$ cat config.mk
export PLATFORM = asap7
export DESIGN_NAME = crc32_check
export DESIGN_NICKNAME = d
export VERILOG_FILES = /design/src/rtl/crc32_check.sv
export SDC_FILE = /design/constraint.sdc
export NUM_CORES = 1
export LEC_CHECK = 0
export BUFFER_PORTS_ARGS = -buffer_cell BUFx4_ASAP7_75t_R
export CORE_MARGIN = 1.5
export CORE_UTILIZATION = 59
export CORNER = TC
export DETAILED_ROUTE_END_ITERATION = 6
export GPL_ROUTABILITY_DRIVEN = 0
export PLACE_DENSITY_LB_ADDON = 0.12
export REMOVE_ABC_BUFFERS = 1
export SYNTH_ARGS = -nofsm -noshare
export SYNTH_HDL_FRONTEND = slang
export SYNTH_SLANG_ARGS = --single-unit
$ cat constraint.sdc
# times in ps, capacitances in fF
create_clock -name clk_i -period 410 [get_ports clk_i]
set_clock_uncertainty 10 [all_clocks]
set_input_delay 82 -clock clk_i [delete_from_list [all_inputs] [get_ports clk_i]]
set_output_delay 82 -clock clk_i [all_outputs]
set_load 0.5 [all_outputs]
$ cat src/rtl/crc32_check.sv
// crc32_check -- word-oriented CRC-32 frame checker, one bit per clock.
//
// Each payload word is shifted MSB-first through the CRC register over 32
// cycles. The word flagged with last_i carries the received CRC; one cycle
// after it is accepted the block pulses done_o and reports the computed CRC
// and whether it matches. The result is held until the next report or clear.
//
// Ports
//   clk_i    in   1  clock, rising edge
//   rst_i    in   1  asynchronous reset, active low
//   data_i   in  32  payload word, or received CRC when last_i=1
//   valid_i  in   1  data_i/last_i valid
//   last_i   in   1  current word is the received CRC and closes the frame
//   clear_i  in   1  synchronous abort of the current frame
//   ready_o  out  1  a word can be accepted this cycle (registered)
//   done_o   out  1  one-cycle pulse, check result valid
//   match_o  out  1  received CRC equals computed CRC
//   crc_o    out 32  computed final CRC of the last frame
//
// state  | meaning
// IDLE   | waiting for a word, ready_o=1
// SHIFT  | consuming the latched payload word, one bit per cycle
// REPORT | comparing the received CRC, done_o pulse

module crc32_check #(
  parameter logic [31:0] POLY   = 32'h04C11DB7,
  parameter logic [31:0] INIT   = 32'hFFFFFFFF,
  parameter logic [31:0] XOROUT = 32'hFFFFFFFF
) (
  input  logic        clk_i,
  input  logic        rst_i,
  input  logic [31:0] data_i,
  input  logic        valid_i,
  input  logic        last_i,
  input  logic        clear_i,
  output logic        ready_o,
  output logic        done_o,
  output logic        match_o,
  output logic [31:0] crc_o
);

  localparam logic [1:0] IDLE   = 2'd0;
  localparam logic [1:0] SHIFT  = 2'd1;
  localparam logic [1:0] REPORT = 2'd2;

  logic [1:0]  state_q, state_d;
  logic [31:0] crc_q, crc_d;
  logic [31:0] sr_q, sr_d;
  logic [4:0]  cnt_q, cnt_d;
  logic        ready_q, ready_d;
  logic        match_q, match_d;
  logic [31:0] crc_out_q, crc_out_d;

  logic        accept;
  logic        report;
  logic        fb;
  logic [31:0] crc_final;
  logic        crc_equal;

  always_comb begin
    state_d   = state_q;
    crc_d     = crc_q;
    sr_d      = sr_q;
    cnt_d     = cnt_q;
    match_d   = match_q;
    crc_out_d = crc_out_q;

    accept    = valid_i & ready_q & ~clear_i;
    report    = (state_q == REPORT) & ~clear_i;
    crc_final = crc_q ^ XOROUT;
    // In REPORT the shift register holds the received CRC word.
    crc_equal = (sr_q == crc_final);
    fb        = crc_q[31] ^ sr_q[31];

    if (clear_i) begin
      state_d   = IDLE;
      crc_d     = INIT;
      sr_d      = '0;
      cnt_d     = '0;
      match_d   = 1'b0;
      crc_out_d = '0;
    end else begin
      case (state_q)
        IDLE: begin
          if (accept) begin
            sr_d    = data_i;
            cnt_d   = '0;
            state_d = last_i ? REPORT : SHIFT;
          end
        end
        SHIFT: begin
          crc_d = {crc_q[30:0], 1'b0} ^ (fb ? POLY : 32'h0);
          sr_d  = {sr_q[30:0], 1'b0};
          cnt_d = cnt_q + 5'd1;
          if (cnt_q == 5'd31) begin
            state_d = IDLE;
          end
        end
        REPORT: begin
          match_d   = crc_equal;
          crc_out_d = crc_final;
          crc_d     = INIT;
          state_d   = IDLE;
        end
        default: begin
          state_d = IDLE;
        end
      endcase
    end

    ready_d = (state_d == IDLE);
  end

  always_ff @(posedge clk_i or negedge rst_i) begin
    if (!rst_i) begin
      state_q   <= IDLE;
      crc_q     <= INIT;
      sr_q      <= '0;
      cnt_q     <= '0;
      ready_q   <= 1'b0;
      match_q   <= 1'b0;
      crc_out_q <= '0;
    end else begin
      state_q   <= state_d;
      crc_q     <= crc_d;
      sr_q      <= sr_d;
      cnt_q     <= cnt_d;
      ready_q   <= ready_d;
      match_q   <= match_d;
      crc_out_q <= crc_out_d;
    end
  end

  // The result is visible during the REPORT cycle itself and held afterwards.
  assign ready_o = ready_q;
  assign done_o  = report;
  assign match_o = report ? crc_equal : match_q;
  assign crc_o   = report ? crc_final : crc_out_q;

endmodule

# After elaboration in Yosys (flattened, before gate mapping)
# Cells that the tools add are included.
[op_classes] n_addsub=1 eq_ne=5 n_mux=20 bitwise_logic=7 reduce_logical=6
[ops] operator="$mux 32" n=6
[ops] operator="$pmux 32 s2" n=2
[ops] operator="$eq 32x32->1" n=1
[ops] operator="$not 32->32" n=1
[ops] operator="$xor 32x27->32" n=1
[ops] operator="$mux 27" n=1
[ops] operator="$mux 5" n=2
[ops] operator="$pmux 5 s2" n=1
[ops] operator="$mux 2" n=4
[ops] operator="$reduce_bool 3->1" n=2
[ops] operator="$add 5x1->5 const B" n=1
[ops] operator="$eq 5x5->1 const B" n=1
[ops] operator="$logic_not 2->1" n=2
[ops] operator="$pmux 2 s2" n=1
[ops] operator="$and 1x1->1" n=3
[ops] operator="$mux 1" n=3
[ops] operator="$ne 3x3->1 const B" n=1
[ops] operator="$eq 2x1->1 const B" n=1
[ops] operator="$eq 2x2->1 const B" n=1
[ops] operator="$reduce_and 2->1" n=1
[ops] operator="$reduce_bool 2->1" n=1
[ops] operator="$not 1->1" n=1
[ops] operator="$xor 1x1->1" n=1
[word_totals] regBits=105 inputBits=37 out_inout_bits=35 word_cells=46

# Longest topological paths before layout
# Gate-level depths: netlist of run 1.
[logic_depth] word_depth=6 mapped_depth=7 ltp_nobuf=5

# Worst setup path before layout of run 1
# No wires, ideal clock.
[synth_timing] path_kind="register -> output" start="register crc_q[15]" end="output port match_o" arrival_ps=247.5 required_ps=318.0 path_slack_ps=70.5 path_stages_with_launch=6 n_path_buf=0 cell_sequence="DFFASRHQNx1 XNOR2x1 OR4x1 OR5x1 OR5x1 OAI21x1"
[synth_via] elab_chain_cells=3
[synth_rtl] element="start: declaration" line_no="47" rtl="logic [31:0] crc_q, crc_d;"
[synth_rtl] element="start signal: assignment" line_no="125" rtl="crc_q <= crc_d;"
[synth_rtl] element="$not 32->32 (no source line)"
[synth_rtl] element="$eq 32x32->1" line_no="72" rtl="crc_equal = (sr_q == crc_final);"
[synth_rtl] element="$mux 1" line_no="137" rtl="assign match_o = report ? crc_equal : match_q;"
[synth_rtl] element="end: declaration" line_no="38" rtl="output logic match_o,"
# No other way between the ends.

# Final worst setup path of run 1
[layout_timing] start="register sr_q[5]" end="output port match_o"
[layout_via] elab_chain_cells=2
[layout_rtl] element="start: declaration" line_no="48" rtl="logic [31:0] sr_q, sr_d;"
[layout_rtl] element="start signal: assignment" line_no="126" rtl="sr_q <= sr_d;"
[layout_rtl] element="$eq 32x32->1" line_no="72"
[layout_rtl] element="$mux 1" line_no="137"
# No other way between the ends.

==> results by group, run 1 <==
Worst setup path
  • Crit Path Category: flop to output port
  • Startpoint Class: flop
  • Required time of the worst setup path: 318 ps
  • RR Startpoint: state_q[1]
  • Slowest CP cell: DFFASRHQNx1
  • R2R setup slack: 77 ps
  • Critical path cell sequence: XNOR2x1, OR4x1, OR5x1, OR5x1, OAI21x1, BUFx4f
  • Most frequent CP cell: OR5x1
  • Reg2Reg Depth: 5
  • R2R Path End: crc_q[20]
  • Worst Path Arrival: 340 ps
  • CP max stage delay: 76 ps
  • Critical Path Source: sr_q[5]
  • Critical Path Fanout Max: 3
  • Critical path endpoint category: output port

Global route
  • Vias in the first global route: 5617
  • Largest net degree at the start of global routing: 43
  • GR Util M4: 2.235%
  • Busiest grt layer: M2
  • Gr ovfl total: 0
  • M3 Use GR: 20.49%
  • Tot GR Track Use: 9.981%
  • GRT M2 Usage: 23.03%
  • First-pass GRT wire length: 2905 µm

Placed design
  • Hpwl dp: 1330 µm
  • Setup WS pre-CTS: 33.91 ps
  • I/O Buffers: 71
  • Area post-placement: 100.2 µm²

Logic synthesis
  • Post-synthesis cell type count: 25
  • Syn_area_per_cell: 0.1558 µm²
  • Syn Std Cell Area: 85.86 µm²
  • YS warnings: 1
  • Sequential fraction of the synthesis area: 46.36%
  • #FFs+latches synth: 105
  • Synthesized instance count: 551

CTS
  • Hold_buf cts: 0
  • Clock latency on the worst-skew pair: 67 ps
  • CTS Buf Count: 9
  • # H-tree levels: 3
  • CTS sink cnt: 105
  • CTS clk-pin slew, worst paths: 29 ps
  • CTS tree: done
  • Clk buf depth: 2
  • Clock root cell: BUFx4

Routing
  • Pre-antenna DRT Iters: 4
  • DRT M2 WL: 612 µm
  • DRC: 0
  • WL M4: 236 µm
  • DR WL M3: 951 µm
  • Wirelength per Cell: 2.210 µm
  • Routed WL: 1856 µm
  • Routed Antenna Nets: 0
  • Via Count: 6137
  • Iteration-0 DRC Markers: 171
  • Routed vias/inst: 7.306

Timing
  • Period utilization: 105.4%
  • Worst setup margin: -21.98 ps
  • # setup viols final: 1
  • Final Hold Viols: 0
  • Fmax: 2315 MHz
  • Slew at the pin closest to its max-slew limit: 162.9 ps
  • Tmin final: 432.0 ps
  • Unrepaired setup endpoints after global routing: yes
  • Max-slew violations: 0
  • Rel. slew slack: 49.08%

Worst hold path
  • Min-delay src: last_i
  • Worst Hold Class: input pin to flop
  • Worst Hold Depth: 2
  • Worst Hold End: state_q[0]

Layout
  • # diodes: 0
  • Net count, final: 785
  • Fin area: 103.4 µm²
  • Share of cells above drive strength 1: 33.64%
  • Area grow syn2layout: 20.46%

Outcome
  • Status: finished with violations
  • Violated checks: setup timing

Pwr
  • Leakage: 81.49 nW
  • Power per cell area: 5605 nW/µm²
  • Worst vdd ir: 2.145 mV

Die
  • Die width: 15.06 µm
  • Row count: 44
  • Core ar.: 143.1 µm²
  • I/O pin total: 72
  • Die area: 226.9 µm²
  • Initial core utilization: 60.02%
  • Chip Height: 15.06 µm

Flow run
  • Total of max-cap violations: 0
## power breakdown
part           internal, W  switching [W]
Sequential        0.000231      0.0000172
Combinational    0.0000905      0.0000902
Clock            0.0000598      0.0000908
## cell families after synthesis
logic type	share of synthesized area, %
xor+xnor	8.592
other cells	0.05094
flops	46.36
buf+inv	6.538
compound gates	24.04
simple gates	14.42
## worst max-delay path by stage
stage               end  slack, ps
3_3_place_gp    match_o         36
2_1_floorplan  crc_o[0]       -283
4_1_cts         match_o        -31
5_1_grt         match_o        -31
3_5_place_dp    match_o         34
6_report        match_o        -22
## stage by stage
step | setup TNS (ps) | total power, W | utilization [%] | cells | hold WS, ps
finish | -21.98 | 0.0005797 | 72.30 | 840 | 19.75
global route | -110.8 | 0.0005973 | 72.30 | 840 | 12.78
detailed placement | 0 | 0.0004275 | 70.07 | 806 | 52.05
CTS | -31.23 | 0.0005764 | 71.85 | 833 | 18.71
global placement | 0 | 0.0004260 | 70.07 | 806 | 50.06
floorplan | -12546 | 0.0003760 | - | 607 | 45.33
## timing repair
action | CTS | global route
pin swaps | 4 | 4
resized for setup | 4 | 2
setup buffers | 12 | 7
endpoints found under the setup margin | 33 | 23
## layout make-up
cell class	count	area [µm²]
multi-input cells	355	40.40
flip-flops and latches	105	39.80
fillers	698	39.63
repair buffers	130	12.77
tie cells	105	4.593
well taps	88	2.566
inverters	42	1.837
clock buffers	15	1.458
## synth_stat cells (all sizes together)
cell type,count,area share [%]
AND2,11,1.1
AND3,25,2.5
AND4,3,0.36
AO21,33,3.4
AO32,32,4.3
AOI21,1,0.14
AOI211,29,5.9
AOI22,13,2.2
BUF,48,4.4
DFFASRHQN,105,46
INV,42,2.1
NAND2,78,7.9
NOR2,3,0.31
OA21,28,3.3
OA211,31,4.2
OAI21,4,0.54
OR2,4,0.41
OR3,7,0.71
OR4,4,0.48
OR5,4,0.54
TIEHI,1,0.051
XNOR2,45,8.6
## critical path, delay by kind of cell, from the launching register on
| kind | cells | cell delay [ps] |
|---|---|---|
| simple gates | 3 | 131 |
| flops | 1 | 76 |
| xor+xnor | 1 | 29 |
| buf+inv | 1 | 21 |
| compound gates | 1 | 15 |
## metal layers
| metal | vias to the layer above | part of all wire [%] |
|---|---|---|
| M7 | - | 0 |
| M6 | 0 | 0 |
| M5 | 0 | 3.0 |
| M4 | 54 | 13 |
| M3 | 533 | 51 |
| M2 | 3353 | 33 |
| M1 | 2197 | - |
## cell usage in the layout (no fill, tap or decap), drive strengths merged, types with 29 or more instances in the layout
cell / instances
AO21: 33
NAND2: 78
TIEHI: 105
AO32: 32
INV: 42
AOI211: 29
OA211: 31
XNOR2: 45
DFFASRHQN: 105
BUF: 145
## registers in the layout, indices dropped and copies added, names as in the netlist
signal / flops
crc_q: 32
crc_out_q: 32
state_q: 2
ready_o: 1
sr_q: 32
match_q: 1
cnt_q: 5
Power figures use the tool's default switching activity.
==> inputs of run 2 (changes only) <==
--- a/config.mk
+++ b/config.mk
@@ -7,7 +7,7 @@
 export LEC_CHECK = 0
 export BUFFER_PORTS_ARGS = -buffer_cell BUFx4_ASAP7_75t_R
 export CORE_MARGIN = 1.5
-export CORE_UTILIZATION = 59
+export CORE_UTILIZATION = 48
 export CORNER = TC
 export DETAILED_ROUTE_END_ITERATION = 6
 export GPL_ROUTABILITY_DRIVEN = 0
==> run 2 against run 1 <==
Compared with the run above:
- the run still ends with setup timing unresolved
- combinational power is essentially flat
- count of clock-buffer cells in the layout shrank 3
- die area grew 18%
- cell area grew 0.54%
- largest power group unchanged
==> results by group, run 2 (synthesis results as in run 1) <==
Routing
  • Wirelength per Cell: 2.368 µm (was 2.210 µm)
  • Routed Antenna Nets: 0 (unchanged)
  • Iteration-0 DRC Markers: 125 (was 171)
  • Via Count: 6255 (was 6137)
  • Routed vias/inst: 7.376 (was 7.306)
  • Routed WL: 2008 µm (was 1856 µm)
  • DRC: 0 (unchanged)
  • Pre-antenna DRT Iters: 4 (unchanged)

Flow run
  • Total of max-cap violations: 0 (unchanged)

Layout
  • Top Registers: crc_out_q x32, crc_q x32, sr_q x32 (unchanged)
  • # diodes: 0 (unchanged)
  • Area grow syn2layout: 21.11% (was 20.46%)
  • Net count, final: 782 (was 785)
  • Commonest non-fill, non-tap cells in the layout: DFFASRHQNx1 (105), TIEHIx1 (105), BUFx4 (79), NAND2x1 (77), BUFx3 (48) (was DFFASRHQNx1 (105), TIEHIx1 (105), BUFx4 (79), NAND2x1 (78), BUFx3 (52))
  • Utilization after layout: 58.93% (was 72.30%)
  • Filler instances: 959 (was 698)
  • Share of cells above drive strength 1: 33.87% (was 33.64%)

CTS
  • Clock root cell: BUFx4 (unchanged)
  • Clock latency on the worst-skew pair: 67 ps (about the same)
  • CTS tree: done (unchanged)
  • # H-tree levels: 3 (unchanged)
  • CTS Buf Count: 9 (unchanged)
  • CTS clk-pin slew, worst paths: 31 ps (was 29 ps)
  • Clk buf depth: 2 (unchanged)
  • CTS sink cnt: 105 (unchanged)
  • Hold_buf cts: 0 (unchanged)

Placed design
  • I/O Buffers: 71 (unchanged)
  • Hpwl dp: 1337 µm (was 1330 µm)
  • Setup WS pre-CTS: 29.74 ps (was 33.91 ps)

Pwr
  • Power per cell area: 5606 nW/µm² (was 5605 nW/µm²)
  • Leakage: 83.00 nW (was 81.49 nW)
  • Total power: 0.0005830 W (was 0.0005797 W)
  • Worst vdd ir: 1.776 mV (was 2.145 mV)

Worst hold path
  • Worst Hold Class: input pin to asynchronous set/reset pin (was input pin to flop)

Timing
  • Fmax: 2295 MHz (was 2315 MHz)
  • Unrepaired setup endpoints after global routing: yes (unchanged)
  • Period utilization: 106.3% (was 105.4%)
  • Setup_tns: -25.76 ps (was -21.98 ps)
  • Tmin final: 435.8 ps (was 432.0 ps)
  • Rel. slew slack: 47.60% (was 49.08%)
  • Slew at the pin closest to its max-slew limit: 167.7 ps (was 162.9 ps)
  • Final Hold Viols: 0 (unchanged)
  • Max-slew violations: 0 (unchanged)
  • Worst setup margin: -25.76 ps (was -21.98 ps)
  • # setup viols final: 1 (unchanged)
  • Hold_ws: 14.23 ps (was 19.75 ps)

Worst setup path
  • Startpoint Class: flop (unchanged)
  • Critical path endpoint category: output port (unchanged)
  • Required time of the worst setup path: 318 ps (about the same)
  • Critical Path Fanout Max: 3 (unchanged)
  • Crit Path Category: flop to output port (unchanged)
  • Worst Path Arrival: 344 ps (was 340 ps)

Die
  • I/O pin total: 72 (unchanged)
  • Core ar.: 176.5 µm² (was 143.1 µm²)
  • Die area: 268.1 µm² (was 226.9 µm²)
  • Row count: 49 (was 44)
  • Die width: 16.37 µm (was 15.06 µm)
  • Chip Height: 16.37 µm (was 15.06 µm)
  • Initial core utilization: 48.66% (was 60.02%)

Outcome
  • Status: finished with violations (unchanged)
  • Violated checks: setup timing (unchanged)

Global route
  • Tot GR Track Use: 8.949% (was 9.981%)
  • Largest net degree at the start of global routing: 61 (was 43)
  • Vias in the first global route: 5581 (was 5617)
  • First-pass GRT wire length: 3019 µm (was 2905 µm)
  • Gr ovfl total: 0 (unchanged)
## run 2: critical path: stages, from the launching register on
cell and delay [ps]:
DFFASRHQNx1 77, XNOR2x1 30, OR4x1 40, OR5x1 48
OR5x1 48, OAI21x1 13, BUFx4f 20
## run 2: power breakdown
| part | total (W) | switching, W | leakage [nW] | internal (W) |
|---|---|---|---|---|
| clock | 0.000154 | 0.000102 | 1.69 | 0.0000519 |
| sequential | 0.000250 | 0.0000185 | 17.4 | 0.000231 |
| combinational | 0.000180 | 0.0000899 | 63.9 | 0.0000897 |
## run 2: worst paths after layout
| kind | from | slack (ps) | endpoint | cells after the start |
|---|---|---|---|---|
| min in group clk_i | last_i | 16 | state_q[0] | 2 |
| worst min-delay path | rst_i | 14 | crc_out_q[17] | 1 |
| max in group asynchronous | rst_i | 252 | crc_q[4] | 2 |
| worst max-delay path | sr_q[10] | -26 | match_o | 6 |
| worst min register to register | match_q | 49 | match_q | 1 |
| worst max register to register | state_q[0] | 70 | sr_q[27] | 7 |
## run 2: layout make-up
type                       instances  area [µm²]  share of cell area (%)
tie                              105       4.593                   4.417
clock buffer                      12       1.137                   1.094
inverter                          42       1.881                   1.809
timing repair buffer             127       12.89                   12.39
clock inverter                     4      0.3499                  0.3365
tap                               98       2.858                   2.748
multi-input combinational        355       40.47                   38.92
sequential                       105       39.80                   38.28
## run 2: what timing repair did
action / CTS / global route
setup buffers: 4 / 12
endpoints found under the setup margin: 34 / 30
pin swaps: 5 / 10
gates cloned: 0 / 3
gates resized for setup: 3 / 11
## run 2: layer usage
layer / wire length, µm / part of all wire, % / track usage [%] / vias to the layer above
M3: 1020 / 51 / 18.15 / 455
M4: 229 / 11 / 2.442 / 59
M7: 0 / 0 / 0 / -
M5: 65 / 3.2 / 2.604 / 0
M6: 0 / 0 / 0 / 0
M2: 691 / 34 / 20.55 / 3546
M1: - / - / - / 2195
## run 2: stage by stage
step / instance area (µm²) / std cells
2_1_floorplan: 86.63 / 607
3_3_place_gp: 100.2 / 813
3_5_place_dp: 100.2 / 813
4_1_cts: 102.1 / 833
5_1_grt: 104.0 / 848
6_report: 104.0 / 848
==> inputs of run 3 (changes only) <==
--- a/config.mk
+++ b/config.mk
@@ -6,6 +6,7 @@
 export NUM_CORES = 1
 export LEC_CHECK = 0
 export BUFFER_PORTS_ARGS = -buffer_cell BUFx4_ASAP7_75t_R
+export CAP_MARGIN = 20
 export CORE_MARGIN = 1.5
 export CORE_UTILIZATION = 48
 export CORNER = TC
==> constraint.sdc (replaced) <==
# times in ps, capacitances in fF
create_clock -name clk_i -period 410 [get_ports clk_i]
set_clock_uncertainty 10 [all_clocks]
set_input_delay 0 -clock clk_i [delete_from_list [all_inputs] [get_ports clk_i]]
set_output_delay 0 -clock clk_i [all_outputs]
set_load 0.5 [all_outputs]
==> run 3 against run 2 <==
Compared with the run above:
- the run now ends clean
- sequential share of layout area shrank 0.79 points
- non-clock buffer count grew 47
- register-to-register slack gained 12 ps
- first-iteration DRC count grew 65%
- critical path depth is the same
- global-route usage shrank 0.11 points
- die area is the same
- flip-flop and latch count is the same
- routed wire length shrank 3.3%
- final cell count grew 5.5%
- via count grew 2.0%
- fmax grew 13%
==> results by group, run 3 (synthesis results as in run 1) <==
CTS
  • CTS tree: done (unchanged)
  • CTS sink cnt: 105 (unchanged)
  • CTS clk-pin slew, worst paths: 31 ps (about the same)
  • # H-tree levels: 3 (unchanged)
  • Setup bufs post-CTS: 0 (was 4)
  • Clock root cell: BUFx4 (unchanged)
  • Clk buf depth: 2 (unchanged)
  • CTS Buf Count: 9 (unchanged)
  • Clock latency on the worst-skew pair: 68 ps (was 67 ps)

Timing
  • Period utilization: 94.03% (was 106.3%)
  • Hold_ws: 0.6493 ps (was 14.23 ps)
  • Unrepaired setup endpoints after global routing: no (was yes)
  • Rel. slew slack: 44.74% (was 47.60%)
  • Max-slew violations: 0 (unchanged)
  • Slew at the pin closest to its max-slew limit: 176.8 ps (was 167.7 ps)
  • # setup viols final: 0 (was 1)
  • Fmax: 2594 MHz (was 2295 MHz)
  • Final Hold Viols: 0 (unchanged)
  • Tmin final: 385.5 ps (was 435.8 ps)

Worst hold path
  • Min-delay src: clear_i
  • Worst Hold Class: input pin to flop (was input pin to asynchronous set/reset pin)
  • Worst Hold End: cnt_q[4]
  • Worst Hold Depth: 6

Pwr
  • Total power: 0.0005834 W (was 0.0005830 W)
  • Power per cell area: 5495 nW/µm² (was 5606 nW/µm²)
  • Worst vdd ir: 1.976 mV (was 1.776 mV)
  • Leakage: 80.32 nW (was 83.00 nW)

Routing
  • Routed vias/inst: 7.128 (was 7.376)
  • Iteration-0 DRC Markers: 206 (was 125)
  • Pre-antenna DRT Iters: 3 (was 4)
  • WL M4: 200 µm (was 229 µm)
  • DRC: 0 (unchanged)
  • Via Count: 6380 (was 6255)
  • Wirelength per Cell: 2.169 µm (was 2.368 µm)
  • DR WL M3: 982 µm (was 1020 µm)
  • Routed WL: 1941 µm (was 2008 µm)
  • Routed Antenna Nets: 0 (unchanged)
  • DRT M2 WL: 699 µm (was 691 µm)

Worst setup path
  • R2R Path End: sr_q[18] (was sr_q[27])
  • RR Startpoint: state_q[0] (unchanged)
  • WP buf/inv: 3 (was 1)
  • Critical path cell sequence: INVx1, OR3x1, BUFx3, NAND2x1, OA21x2, BUFx4 (was XNOR2x1, OR4x1, OR5x1, OR5x1, OAI21x1, BUFx4f)
  • CP max stage delay: 75 ps (was 77 ps)
  • Worst Path Arrival: 376 ps (was 344 ps)
  • Crit Path Category: flop to output port (unchanged)
  • Critical Path Fanout Max: 35 (was 3)
  • R2R setup slack: 82 ps (was 70 ps)
  • Required time of the worst setup path: 400 ps (was 318 ps)
  • Reg2Reg Depth: 6 (was 7)
  • Critical path endpoint category: output port (unchanged)
  • Startpoint Class: flop (unchanged)
  • Slowest CP cell: DFFASRHQNx1 (unchanged)
  • Delay-heaviest family, CP: buffers and inverters (was simple AND/OR/NAND/NOR gates)

Global route
  • Vias in the first global route: 6006 (was 5581)
  • Largest net degree at the start of global routing: 45 (was 61)
  • Tot GR Track Use: 8.838% (was 8.949%)
  • First-pass GRT wire length: 3047 µm (was 3019 µm)
  • Gr ovfl total: 0 (unchanged)

Placed design
  • I/O Buffers: 71 (unchanged)
  • Hpwl dp: 1314 µm (was 1337 µm)
  • Placed Cells: 796 (was 813)
  • Area post-placement: 98.55 µm² (was 100.2 µm²)

Die
  • I/O pin total: 72 (unchanged)
  • Initial core utilization: 48.66% (unchanged)
  • Chip Height: 16.37 µm (unchanged)
  • Die width: 16.37 µm (unchanged)
  • Core ar.: 176.5 µm² (unchanged)
  • Die area: 268.1 µm² (unchanged)
  • Row count: 49 (unchanged)

Layout
  • Fin area: 106.2 µm² (was 104.0 µm²)
  • Top Registers: crc_out_q x32, crc_q x32, sr_q x32 (unchanged)
  • Non-Filler Instances: 895 (was 848)
  • Commonest non-fill, non-tap cells in the layout: DFFASRHQNx1 (105), TIEHIx1 (105), BUFx2 (82), BUFx4 (80), NAND2x1 (78) (was DFFASRHQNx1 (105), TIEHIx1 (105), BUFx4 (79), NAND2x1 (77), BUFx3 (48))
  • Share of cells above drive strength 1: 37.39% (was 33.87%)
  • Area grow syn2layout: 23.65% (was 21.11%)
  • # diodes: 0 (unchanged)
  • Filler instances: 924 (was 959)
  • Net count, final: 829 (was 782)
  • Utilization after layout: 60.17% (was 58.93%)

Outcome
  • Status: finished clean (was finished with violations)

Flow run
  • Total of max-cap violations: 0 (unchanged)
## run 3: repair_timing
| item | in CTS | in global routing |
|---|---|---|
| endpoints found under the setup margin | 0 | 0 |
| hold buffers | 83 | 0 |
| endpoints found under the hold margin | 92 | 0 |
## run 3: worst max path at each step
stage               cells past startpoint       start  slack, ps   endpoint
floorplan                               5  state_q[0]       -201   crc_o[0]
global placement                        5  state_q[0]        112   sr_q[15]
detailed placement                      4  state_q[1]        105  crc_q[12]
CTS                                     6   crc_q[30]         34    match_o
global route                            6  state_q[0]         22   crc_o[9]
finish                                  6  state_q[0]         24  crc_o[13]
## run 3: final cells by class
| cell class | instances | area, µm² | area share [%] |
|---|---|---|---|
| inverter | 42 | 1.837 | 1.730 |
| tie | 105 | 4.593 | 4.326 |
| clock inverter | 7 | 0.5540 | 0.5218 |
| tap | 98 | 2.858 | 2.692 |
| timing repair buffer | 174 | 15.21 | 14.32 |
| clock buffer | 9 | 0.9185 | 0.8651 |
| sequential | 105 | 39.80 | 37.49 |
| multi-input combinational | 355 | 40.40 | 38.05 |
## run 3: worst register-to-register path, stage by stage (launching register included)
cell         delay, ps
DFFASRHQNx1         77
INVx1               39
BUFx3               44
AND2x2              47
BUFx3               48
AOI211x1            33
BUFx2               27
## run 3: per-layer routing
layer / vias up / share of wire (%) / GRT usage, %
M1: 2293 / - / -
M2: 3610 / 36 / 20.47
M3: 419 / 51 / 18.34
M4: 58 / 10 / 2.015
M5: 0 / 3.0 / 2.223
M6: 0 / 0 / 0
M7: - / 0 / 0
## run 3: metrics by stage
stage	setup TNS [ps]	worst slack (ps)
floorplan	-9758	-200.6
global placement	0	112.3
detailed placement	0	105.2
CTS	0	33.86
global route	0	22.21
finish	0	24.46
## run 3: where the power goes
part	switching, W	leakage, nW	internal [W]
Clock	0.000106	1.69	0.0000475
Combinational	0.0000849	61.3	0.0000909
Sequential	0.0000233	17.4	0.000231
Total	0.000214	80.3	0.000369
